### src/rtl/red_seq_param.sv
// Sequential lane reducer: sums every LANE_W-bit lane of two DATA_W operands,
// one lane pair per clock, with a valid/ready handshake on both sides.
module red_seq_param #(
    parameter int DATA_W = 16,
    parameter int LANE_W = 8
) (
    input  logic              clk,
    input  logic              rst,
    input  logic              in_valid,
    output logic              in_ready,
    input  logic [DATA_W-1:0] a_in,
    input  logic [DATA_W-1:0] b_in,
    input  logic              signed_in,
    output logic              out_valid,
    input  logic              out_ready,
    output logic [DATA_W-1:0] sum_out,
    output logic              busy
);

    localparam int NUM_LANES = DATA_W / LANE_W;
    localparam int CNT_W     = (NUM_LANES > 1) ? $clog2(NUM_LANES) : 1;
    localparam logic [CNT_W-1:0] LAST_LANE = CNT_W'(NUM_LANES - 1);

    // The accumulator must hold 2*NUM_LANES lane values without losing carries.
    generate
        if ((DATA_W % LANE_W) != 0 || LANE_W < 2 ||
            (LANE_W + $clog2(2 * NUM_LANES)) > DATA_W) begin : g_bad_params
            $error("red_seq_param: illegal DATA_W/LANE_W combination");
        end
    endgenerate

    typedef enum logic [1:0] {
        IDLE  = 2'd0,
        ACCUM = 2'd1,
        DONE  = 2'd2
    } state_t;

    state_t              state_q, state_d;
    logic [DATA_W-1:0]   a_q, a_d;
    logic [DATA_W-1:0]   b_q, b_d;
    logic                sgn_q, sgn_d;
    logic [DATA_W-1:0]   acc_q, acc_d;
    logic [CNT_W-1:0]    cnt_q, cnt_d;
    logic [DATA_W-1:0]   sum_q, sum_d;

    logic [LANE_W-1:0]   lane_a;
    logic [LANE_W-1:0]   lane_b;
    logic [DATA_W-1:0]   acc_next;
    logic                accept;

    function automatic logic [DATA_W-1:0] ext_lane(input logic [LANE_W-1:0] v,
                                                   input logic            sgn);
        ext_lane = {{(DATA_W - LANE_W){sgn & v[LANE_W-1]}}, v};
    endfunction

    always_comb begin
        lane_a = '0;
        lane_b = '0;
        for (int i = 0; i < NUM_LANES; i++) begin
            if (cnt_q == CNT_W'(i)) begin
                lane_a = a_q[i*LANE_W +: LANE_W];
                lane_b = b_q[i*LANE_W +: LANE_W];
            end
        end
    end

    assign acc_next = acc_q + ext_lane(lane_a, sgn_q) + ext_lane(lane_b, sgn_q);

    assign in_ready  = !rst && ((state_q == IDLE) || ((state_q == DONE) && out_ready));
    assign accept    = in_valid && in_ready;
    assign out_valid = (state_q == DONE);
    assign busy      = (state_q == ACCUM);
    assign sum_out   = sum_q;

    always_comb begin
        state_d = state_q;
        a_d     = a_q;
        b_d     = b_q;
        sgn_d   = sgn_q;
        acc_d   = acc_q;
        cnt_d   = cnt_q;
        sum_d   = sum_q;

        unique case (state_q)
            IDLE: begin
                if (accept) begin
                    a_d     = a_in;
                    b_d     = b_in;
                    sgn_d   = signed_in;
                    acc_d   = '0;
                    cnt_d   = '0;
                    state_d = ACCUM;
                end
            end
            ACCUM: begin
                acc_d = acc_next;
                cnt_d = cnt_q + CNT_W'(1);
                if (cnt_q == LAST_LANE) begin
                    sum_d   = acc_next;
                    state_d = DONE;
                end
            end
            DONE: begin
                // Consuming the result and accepting the next pair share one edge.
                if (out_ready) begin
                    if (accept) begin
                        a_d     = a_in;
                        b_d     = b_in;
                        sgn_d   = signed_in;
                        acc_d   = '0;
                        cnt_d   = '0;
                        state_d = ACCUM;
                    end else begin
                        state_d = IDLE;
                    end
                end
            end
            default: state_d = IDLE;
        endcase
    end

    always_ff @(posedge clk) begin
        if (rst) begin
            state_q <= IDLE;
            acc_q   <= '0;
            cnt_q   <= '0;
            sum_q   <= '0;
        end else begin
            state_q <= state_d;
            acc_q   <= acc_d;
            cnt_q   <= cnt_d;
            sum_q   <= sum_d;
        end
    end

    // Operand latches carry no reset; they are only read after an accept.
    always_ff @(posedge clk) begin
        a_q   <= a_d;
        b_q   <= b_d;
        sgn_q <= sgn_d;
    end

endmodule
### config.mk
export PLATFORM = asap7
export DESIGN_NAME = red_seq_param
export DESIGN_NICKNAME = d
export VERILOG_FILES = /design/src/rtl/red_seq_param.sv
export SDC_FILE = /design/constraint.sdc
export NUM_CORES = 1
export LEC_CHECK = 0
export BUFFER_PORTS_ARGS = -buffer_cell BUFx2_ASAP7_75t_R
export CAP_MARGIN = 20
export CORE_MARGIN = 1
export CORE_UTILIZATION = 40
export CORNER = WC
export CTS_CLUSTER_SIZE = 8
export DETAILED_ROUTE_END_ITERATION = 10
export SYNTH_ARGS = -nofsm -noshare
export SYNTH_HDL_FRONTEND = slang
export SYNTH_SLANG_ARGS = --single-unit
### constraint.sdc
# times in ps, capacitances in fF
create_clock -name clk -period 870 [get_ports clk]
set_clock_uncertainty 10 [all_clocks]
set_input_delay 174 -clock clk [delete_from_list [all_inputs] [get_ports clk]]
set_output_delay 174 -clock clk [all_outputs]
set_load 3 [all_outputs]
# [After elaboration in Yosys (flattened, before gate mapping)]
# Index checks and enable logic that the tools add are counted.
[classes] addsub=3 multipliers=0 div_mod_pow=0 order_cmp=0 eq_ne=5 shifts=0 muxes=22 n_bitwise=2 n_reduce_logical=12
[op_table] operator="two-way mux 16 bit" n=6
[op_table] operator="case mux 16 bit (2 select lines)" n=2
[op_table] operator="case mux 16 bit (3 select lines)" n=1
[op_table] operator="adder 16 bit" n=2
[op_table] operator="two-way mux 8 bit" n=2
[op_table] operator="two-way mux 2 bit" n=3
[op_table] operator="case mux 2 bit (3 select lines)" n=1
[op_table] operator="AND reduction 2 bit" n=3
[op_table] operator="two-way mux 1 bit" n=5
[op_table] operator="!= test 2 x 1 -> 1 bit, second input constant" n=2
[op_table] operator="logical AND 1 bit" n=3
[op_table] operator="case mux 1 bit (3 select lines)" n=1
[op_table] operator="AND reduction 3 bit" n=1
[op_table] operator="nonzero test 3 bit" n=1
[op_table] operator="AND 1 bit" n=2
[op_table] operator="equality test 2 x 1 -> 1 bit, second input constant" n=1
[op_table] operator="equality test 2 bit, second input constant" n=1
[op_table] operator="zero test 2 bit" n=1
[op_table] operator="!= test 2 bit, second input constant" n=1
[op_table] operator="case mux 1 bit (2 select lines)" n=1
[op_table] operator="nonzero test 2 bit" n=1
[op_table] operator="adder 1 bit, second input constant" n=1
[op_table] operator="zero test 1 bit" n=1
[op_table] operator="logical OR 1 bit" n=1
[totals] reg_bits=68 latchBits=0 mem_bits_rw=0 romBits=0 input_bits=37 n_memories=0

# [Logic depth before layout (Yosys ltp)]
# Gate-level depths: netlist of run 1.
[logic_depth] ltp_word=8 ltp_mapped=14

# [Worst setup path before layout of run 1]
# No wires, ideal clock.
[synth_timing] kind="register -> register" start="register cnt_q" end="register sum_q[15], in the netlist sum_out[15]" setup_ps=29.9 t_arrival_ps=778.8 required_time_ps=830.1 path_slack_ps=51.3 stages_incl_launch_ff=13 n_path_buf=1 path_cell_list="DFFHQNx1 -> BUFx2 -> AND2x2 -> AO21x1 -> OR2x2 -> FAx1 -> AO21x1 -> AO21x2 -> MAJx2 -> MAJx2 -> AO21x1 -> OR5x1 -> NAND3x1"
[synth_between] elab_chain_cells=4 elab_cells_between_ends=7 cone_classes="add/sub: 2; mux: 2; bitwise: 2; reduce/logical: 1"
[synth_rtl] element="start: declaration" line="43" source="logic [CNT_W-1:0] cnt_q, cnt_d;"
[synth_rtl] element="start signal: assignment" line="131" source="cnt_q <= cnt_d;"
[synth_rtl] element="two-way mux 8 bit" line="60" source="if (cnt_q == CNT_W'(i)) begin"
[synth_rtl] element="AND 1 bit" line="53" source="ext_lane = {{(DATA_W - LANE_W){sgn & v[LANE_W-1]}}, v};"
[synth_rtl] element="adder 16 bit (2 in a row)" line="67" source="assign acc_next = acc_q + ext_lane(lane_a, sgn_q) + ext_lane(lane_b, sgn_q);"
[synth_rtl] element="end signal: assignment" line="132" source="sum_q <= sum_d;"
[synth_rtl] element="end: declaration" line="44" source="logic [DATA_W-1:0] sum_q, sum_d;"
# Several ways; a longest one is shown, not always the timed one.
# A chain may end at the register's enable or synchronous reset.

# [Worst setup path in the final report of run 1]
# Ends and elaborated chain as after synthesis.

==> flow_summary.toml, run 1 <==
[yosys]
ys_seq_area_share_pct = 34.4
yosysMostFrequentCell = "DFFHQNx1"
synthArstFlopShare_pct = 0
ys_top_cells_by_area = "DFFHQNx1 34%, AO21x1 7.6%, NOR2x1 7.4%"
ys_types = 37
yosysTopAreaCell = "DFFHQNx1"
syn-cell-area_um2 = 57.7
synthCells = 444
ys_top_cells_by_count = "68 x DFFHQNx1, 50 x AO21x1, 49 x NOR2x1"
ys_ff_latch = 68
synthesis.nets = 497
syn_area_per_cell_um2 = 0.130
synth.top_cell.area_share_pct = 34.4
synth_flop_cell = "DFFHQNx1"
yosys_warnings = 1

[die]
initial_core_util_pct = 40.7
dieArea_um2 = 196
rows = 44
die_x_um = 14.0
io_pins = 56
fp.coreArea_um2 = 142
die_y_um = 14.0

[timing]
min_period_over_period_pct = 96.9
period_minus_slack_ps = 843
finalSetupViolCount = 0
slew_viol_final = 0
rsz0062_at_grt = "no"
clock.fmax_mhz = 1190
worstMarginPinSlew_ps = 238
layout_setup_ws_ps = 26.7
slew_headroom_pct = 25.5
finalHoldViolCount = 0
finalSetupTns_ps = 0

[worst_setup_path]
crit_fanout = 7
startpoint = "cnt_q"
rr_startpoint = "cnt_q"
crit_arrival_ps = 904
worstSetupPathType = "reg -> reg"
r2r_end = "sum_out[15]"
endpoint_kind = "flop"
r2r_slack_ps = 27
crit_path_end = "sum_out[15]"
cp_data_required_time_ps = 930
worst_setup_path_start_kind = "flop"
reg2reg_depth = 11

[placed_design]
place_ws_ps = 32.2
routabilityCongestion = 0.567
place_hpwl_um = 780
port_buffers = 55
dpl_cell_area_um2 = 62.6

[drt]
viasPerCell = 6.48
antenna_left = 0
drc_errors = 0
drt_iter0_drc = 59
avgRoutedWirePerCell_um = 1.76
vias = 3773
finalWirelength_mm = 1.02
dr.pass1.iters = 3

[clocking]
cts_hold_buf = 0
htreeDepth = 3
cts_tree = "built"
clkTransAtPathRegs_ps = 38
root_buffer = "BUFx4"
cts_setup_buffers = 0
cts_buffers = 9
cts.sinks = 68
clk_latency_ps = 94
cts_resized = 0
clk_path_buf_depth = 2

[global_routing]
grt_overflow = 0
grt_max_degree = 64
grt_first_pass_wirelength_mm = 1.68
grt_usage_pct = 6.77
grt_pass1_vias = 3429

[power]
peakVddDrop_v = 0.00157
power_density_nw_per_um2 = 6490
p_leak_uw = 0.754

[layout]
area_growth_pct = 12.4
fillerInstances = 767
drive_gt1_share_pct = 39.1
antenna_cells = 0
nets = 542
fin_area_um2 = 64.8

[outcome]
status = "completed"

[flow_run]
drv_cap = 0

[worst_hold_path]
hold_path.class = "reg -> reg"
registers in the layout, indices dropped and copies added, names as in the netlist:
signal and cells:
a_q 16, sum_out 16, sgn_q 1, b_q 16, cnt_q 1, state_q 2
acc_q 16
report_power, final:
group	switching [µW]	internal [µW]	leakage, µW	total, µW
Combinational	122	127	0.527	249
Sequential	12.5	100	0.191	113
Clock	28.9	29.9	0.0365	58.9
Total	163	257	0.754	421
cells by family after synthesis:
family                   Yosys count  synth area share (%)
AO/OA/AOI/OAI                    115                  21.3
XOR/XNOR                          27                  7.55
adder cells (fa/ha/maj)           27                  8.16
buffers and inverters             70                  7.12
flip-flops                        68                  34.4
AND/OR/NAND/NOR                  137                  21.5
how the worst min path moves through the flow:
stage / from / to / slack (ps) / cells after the start
2_1_floorplan: acc_q[14] / acc_q[14] / 81 / 2
3_3_place_gp: acc_q[14] / acc_q[14] / 85 / 2
3_5_place_dp: sum_out[11] / sum_out[11] / 88 / 2
4_1_cts: acc_q[14] / acc_q[14] / 88 / 2
5_1_grt: a_in[2] / a_q[2] / 88 / 2
6_report: sum_out[8] / sum_out[8] / 88 / 2
cell type report:
cell class	instances	area, µm²	share of cell area (%)
multi-input cells	306	33.8	52.1
flip-flops and latches	68	19.8	30.6
repair buffers	64	4.69	7.24
well taps	88	2.57	3.96
inverters	40	1.75	2.70
clock buffers	11	1.56	2.41
clock inverters	5	0.671	1.03
worst max-delay path: stages, from the launching register on:
cell and delay [ps]:
DFFHQNx1 104, AND2x2 45, AO21x1 44, OR2x2 75
FAx1 193, AO21x1 61, AO21x2 45, MAJx2 45
MAJx2 45, AO21x1 43, OR5x1 80, NAND3x1 27
routing by layer:
layer  GRT usage [%]  routed length [µm]  up-vias
M6                 0                   0        0
M5              2.61                  31        0
M4              2.79                  93       30
M2              17.3                 486     2042
M1                 -                   -     1525
M7                 0                   0        -
M3              10.9                 413      176
placed cells by master (no fill, tap or decap), types with 5 or more instances in the layout:
master    instances
BUFx4             9
NAND2x1          13
OAI21x1           6
BUFx2            62
OR2x2             6
FAx1             16
MAJx2            11
OA21x2           18
AOI21x1          19
INVx1            40
AO21x1           50
AND3x1            5
XOR2x2            8
OR4x1             5
XNOR2x2          17
NOR2x1           49
OA211x2          12
OR3x1            20
DFFHQNx1         68
AND2x2           31
metrics by stage:
stage | hold WS (ps) | utilization [%] | cells | total power [µW]
after global routing | 87.8 | 45.7 | 582 | 439
after CTS | 88.5 | 45.7 | 582 | 423
after floorplan | 81.2 | - | 444 | 337
after detailed placement | 87.9 | 44.1 | 566 | 366
final | 88.1 | 45.7 | 582 | 421
after global placement | 84.7 | 44.1 | 566 | 364
Note: power is estimated with default switching activity, not from simulation.
==> run 2, diff against run 1 <==
Settings changed: BUFFER_PORTS_ARGS -buffer_cell BUFx2_ASAP7_75t_R to -buffer_cell BUFx4_ASAP7_75t_R.
==> run 2 against run 1 <==
  * Cell count stayed put
  * First-iteration DRC count rose by 61%
  * Global-route usage increased by 0.22 points
  * Cell area increased by 2.6%
  * Register-to-register slack improved by 4 ps
  * Combinational power rose by 2%
  * Power up 2.8%
  * Worst setup slack gained 3.9 ps
  * Non-clock buffer count increased by 1
  * Utilization is 1.2 points higher
  * Highest routed layer unchanged
  * Critical endpoint unchanged
  * Sequential share of layout area shrank 0.78 points
==> flow_summary.toml, run 2 (synthesis results as in run 1) <==
[outcome]
status = "completed"

[drt]
viasPerCell = 6.38
dr.pass1.iters = 4
antenna_left = 0
finalWirelength_mm = 1.03
drt_iter0_drc = 95
avgRoutedWirePerCell_um = 1.78
vias = 3715
drc_errors = 0

[placed_design]
routabilityCongestion = 0.571
place_hpwl_um = 787
port_buffers = 55
place_ws_ps = 28.7

[global_routing]
grt_pass1_vias = 3565
grt_max_degree = 75
grt_overflow = 0
grt_usage_pct = 6.99
grt_first_pass_wirelength_mm = 1.72

[layout]
nets = 543
final_core_util_pct = 46.9
antenna_cells = 0
final_common_cell = "DFFHQNx1"
drive_gt1_share_pct = 39.1
fillerInstances = 733
layout_common_cells = "68 x DFFHQNx1, 64 x BUFx4, 50 x AO21x1"
area_growth_pct = 15.3

[power]
p_comb_share_pct = 58.8
power_density_nw_per_um2 = 6510
p_leak_uw = 0.819
switchingPower_uw = 162
seq_power_share_pct = 26.1
power_uw = 433
intPower_uw = 270
clkPwrFrac_pct = 15.1
switching_share_pct = 37.4
peakVddDrop_v = 0.00151

[clocking]
cts_resized = 0
root_buffer = "BUFx4"
cts_buffers = 9
clk_latency_ps = 92
htreeDepth = 3
cts.sinks = 68
cts_tree = "built"
clkTransAtPathRegs_ps = 35
clk_path_buf_depth = 2

[timing]
finalHoldViolCount = 0
layout_setup_ws_ps = 30.6
clock.fmax_mhz = 1190
finalSetupViolCount = 0
worstMarginPinSlew_ps = 300
finalSetupTns_ps = 0
slew_headroom_pct = 6.30
period_minus_slack_ps = 839
slew_viol_final = 0
rsz0062_at_grt = "no"
min_period_over_period_pct = 96.5

[worst_hold_path]
hold_path.class = "reg -> reg"

[flow_run]
drv_cap = 0

[worst_setup_path]
endpoint_kind = "flop"
worst_setup_path_start_kind = "flop"
crit_arrival_ps = 898
worstSetupPathType = "reg -> reg"
cp_data_required_time_ps = 929
crit_fanout = 7

[die]
initial_core_util_pct = 40.7
die_x_um = 14.0
rows = 44
die_y_um = 14.0
io_pins = 56
dieArea_um2 = 196
fp.coreArea_um2 = 142
-- run 2: changes by cell type in the layout (fill, tap and decap cells not counted), sizes merged --
cell / previous run / this run
BUF: 75 / 79
CKINVDC: 1 / 0
INV: 44 / 41
-- run 2: metal layers --
layer	routed length [µm]	track usage (%)	vias to the layer above
M4	91	2.64	29
M2	485	17.9	1997
M1	-	-	1524
M7	0	0	-
M5	33	2.67	0
M3	423	11.4	165
M6	0	0	0
-- run 2: worst max-delay path, stage by stage, from the launching register on --
cell      delay, ps
DFFHQNx1        102
AND2x2           44
AO21x1           43
OR2x2            76
FAx1            193
AO21x1           61
AO21x2           45
MAJx2            45
MAJx2            46
AO21x1           43
OR5x1            80
NAND3x1          27
-- run 2: power groups by stage --
stage / registers (µW) / clock network, µW / logic [µW]
2_1_floorplan: 114 / 0 / 224
3_3_place_gp: 116 / 0 / 250
3_5_place_dp: 116 / 0 / 252
4_1_cts: 113 / 66.5 / 253
5_1_grt: 114 / 69.3 / 267
6_report: 113 / 65.5 / 255
-- run 2: what timing repair did --
item / CTS / global route
endpoints found under the hold margin: 0 / 0
endpoints found under the setup margin: 0 / 3
setup buffers: 0 / 2
hold buffers: 0 / 0
-- run 2: cell type report --
class,count,area (µm²),share of cell area (%)
multi-input combinational,306,33.8,50.7
sequential,68,19.8,29.8
timing repair buffer,65,6.37,9.57
tap,88,2.57,3.86
clock buffer,14,2.19,3.29
inverter,40,1.75,2.63
clock inverter,1,0.0729,0.110
-- run 2: final timing paths --
kind,from,endpoint,slack [ps],depth (start not counted)
worst min register to register,acc_q[14],acc_q[14],85,2
worst max register to register,cnt_q,sum_out[15],31,11
worst min-delay path,acc_q[14],acc_q[14],85,2
worst max-delay path,cnt_q,sum_out[15],31,11
-- run 2: per-stage QoR --
step                instances  hold slack (ps)  cell area [µm²]
floorplan                 444             81.2             57.7
global placement          565             84.4             64.1
detailed placement        565             85.0             64.1
CTS                       580             85.7             66.4
global route              582             88.8             66.5
finish                    582             85.0             66.5
==> run 3, diff against run 2 <==
Settings changed: PLACE_DENSITY from default to 0.67, REMOVE_ABC_BUFFERS from default to 1.
==> run 3 against run 2 <==
  * Non-clock buffer count unchanged
  * Global-route usage is 0.20 points lower
  * Clock power about the same
  * Sequential share of layout area shrank 0.052 points
  * Register-to-register slack about the same
  * Cell area up 0.18%
  * Flip-flop and latch count stayed put
  * Combinational power about the same
  * Cell count is 0.17% higher
  * Critical path depth stayed put
==> flow_summary.toml, run 3 (synthesis results as in run 1) <==
[drt]
viasPerCell = 6.42
wl_m3_um = 511
antenna_left = 0
dr.pass1.iters = 3
avgRoutedWirePerCell_um = 1.75
finalWirelength_mm = 1.02
vias = 3743
drt_iter0_drc = 24
wl_m2_um = 396
dr_wl_m4_um = 74
drc_errors = 0

[power]
p_leak_uw = 0.823
power_uw = 429
peakVddDrop_v = 0.00168
power_density_nw_per_um2 = 6440

[outcome]
status = "completed"

[timing]
finalHoldViolCount = 0
clock.fmax_mhz = 1190
rsz0062_at_grt = "no"
slew_headroom_pct = 32.0
slew_viol_final = 0
finalSetupTns_ps = 0
worstMarginPinSlew_ps = 218
min_period_over_period_pct = 96.5
period_minus_slack_ps = 840
finalSetupViolCount = 0

[global_routing]
grt_usage_pct = 6.79
grt_pass1_vias = 3765
grt_overflow = 0
use_m2_pct = 13.9
use_m4_pct = 2.89
grt_first_pass_wirelength_mm = 1.70
grt_max_degree = 63
grtUsagem3_pct = 13.8
grt.busiest_layer = "M2"

[worst_setup_path]
path_depth = 11
endpoint_kind = "flop"
worstSetupPathType = "reg -> reg"
crit_slowest_cell = "FAx1"
crit_fanout = 16
reg2reg_depth = 11
rr_startpoint = "cnt_q"
r2r_end = "acc_q[14]"
startpoint = "cnt_q"
worst-path-buf-inv = 2
r2r_slack_ps = 30
crit_arrival_ps = 898
critical_path.top_delay_family = "compound AO/OA/AOI/OAI gates"
max_stage_delay_ps = 172
worst_setup_path_start_kind = "flop"
crit_chain = "INVx1 > BUFx2 > AOI21x1 > FAx1 > OA211x2 > OR5x1 > OR3x1 > NAND2x1 > OA21x2 > XNOR2x2 > OAI21x1"
cp_data_required_time_ps = 928
crit_path_end = "acc_q[14]"

[layout]
multiInputGateArea_um2 = 33.8
antenna_cells = 0
final_common_cell = "DFFHQNx1"
nets = 543
fillerInstances = 726
drive_gt1_share_pct = 39.2
area_growth_pct = 15.5
layout_common_cells = "68 x DFFHQNx1, 64 x BUFx4, 50 x AO21x1"
fin_area_um2 = 66.7
ff_latch_area_um2 = 19.8

[clocking]
cts_setup_buffers = 0
root_buffer = "BUFx4"
cts.sinks = 68
clk_latency_ps = 94
cts_tree = "built"
clk_path_buf_depth = 2
cts_resized = 0
htreeDepth = 3
cts_hold_buf = 0
clkTransAtPathRegs_ps = 33
cts_buffers = 9

[placed_design]
dpl_cell_area_um2 = 64.2
routabilityCongestion = 0.501
port_buffers = 55
place_hpwl_um = 764

[die]
io_pins = 56
initial_core_util_pct = 40.7
fp.coreArea_um2 = 142
die_x_um = 14.0
dieArea_um2 = 196
rows = 44
die_y_um = 14.0

[flow_run]
drv_cap = 0

[worst_hold_path]
hold_path.class = "reg -> reg"
==> run 3: final cells by class <==
cell class                      count  area share (%)
Multi-Input combinational cell    306            50.7
Sequential cell                    68            29.7
Timing Repair Buffer               65            9.65
Tap cell                           88            3.85
Clock buffer                       13            3.11
Inverter                           40            2.62
Clock inverter                      3           0.372
==> run 3: tightest hold or removal path: cells and delay by family, from the launching register on <==
family	cells	cell delay [ps]
flops	1	80
simple gates	1	28
compound gates	1	11
==> run 3: worst min-delay path by stage <==
stage | from | to | slack (ps) | depth (start not counted)
finish | acc_q[14] | acc_q[14] | 86 | 2
global route | acc_q[14] | acc_q[14] | 90 | 2
CTS | acc_q[14] | acc_q[14] | 86 | 2
detailed placement | acc_q[14] | acc_q[14] | 85 | 2
global placement | acc_q[14] | acc_q[14] | 85 | 2
floorplan | acc_q[14] | acc_q[14] | 81 | 2
==> run 3: power by group <==
group | switching, µW | internal (µW)
Combinational | 121 | 131
Sequential | 11.6 | 100
Clock | 27.0 | 38.5
==> run 3: per-layer routing <==
layer  part of all wire (%)  vias to the layer above
M1                        -                     1524
M2                       39                     2038
M3                       50                      142
M4                      7.2                       39
M5                      3.8                        0
M6                        0                        0
M7                        0                        -
==> run 3: through the flow <==
| stage | cells | util, % | hold WS (ps) | setup WS, ps |
|---|---|---|---|---|
| final | 583 | 47.0 | 86.0 | 30.3 |
| after detailed placement | 565 | 45.3 | 85.5 | 25.8 |
| after global placement | 565 | 45.3 | 84.6 | 39.4 |
| after CTS | 581 | 46.9 | 85.7 | 21.4 |
| after global routing | 583 | 47.0 | 89.6 | 3.62 |
| after floorplan | 414 | - | 81.2 | -96.8 |
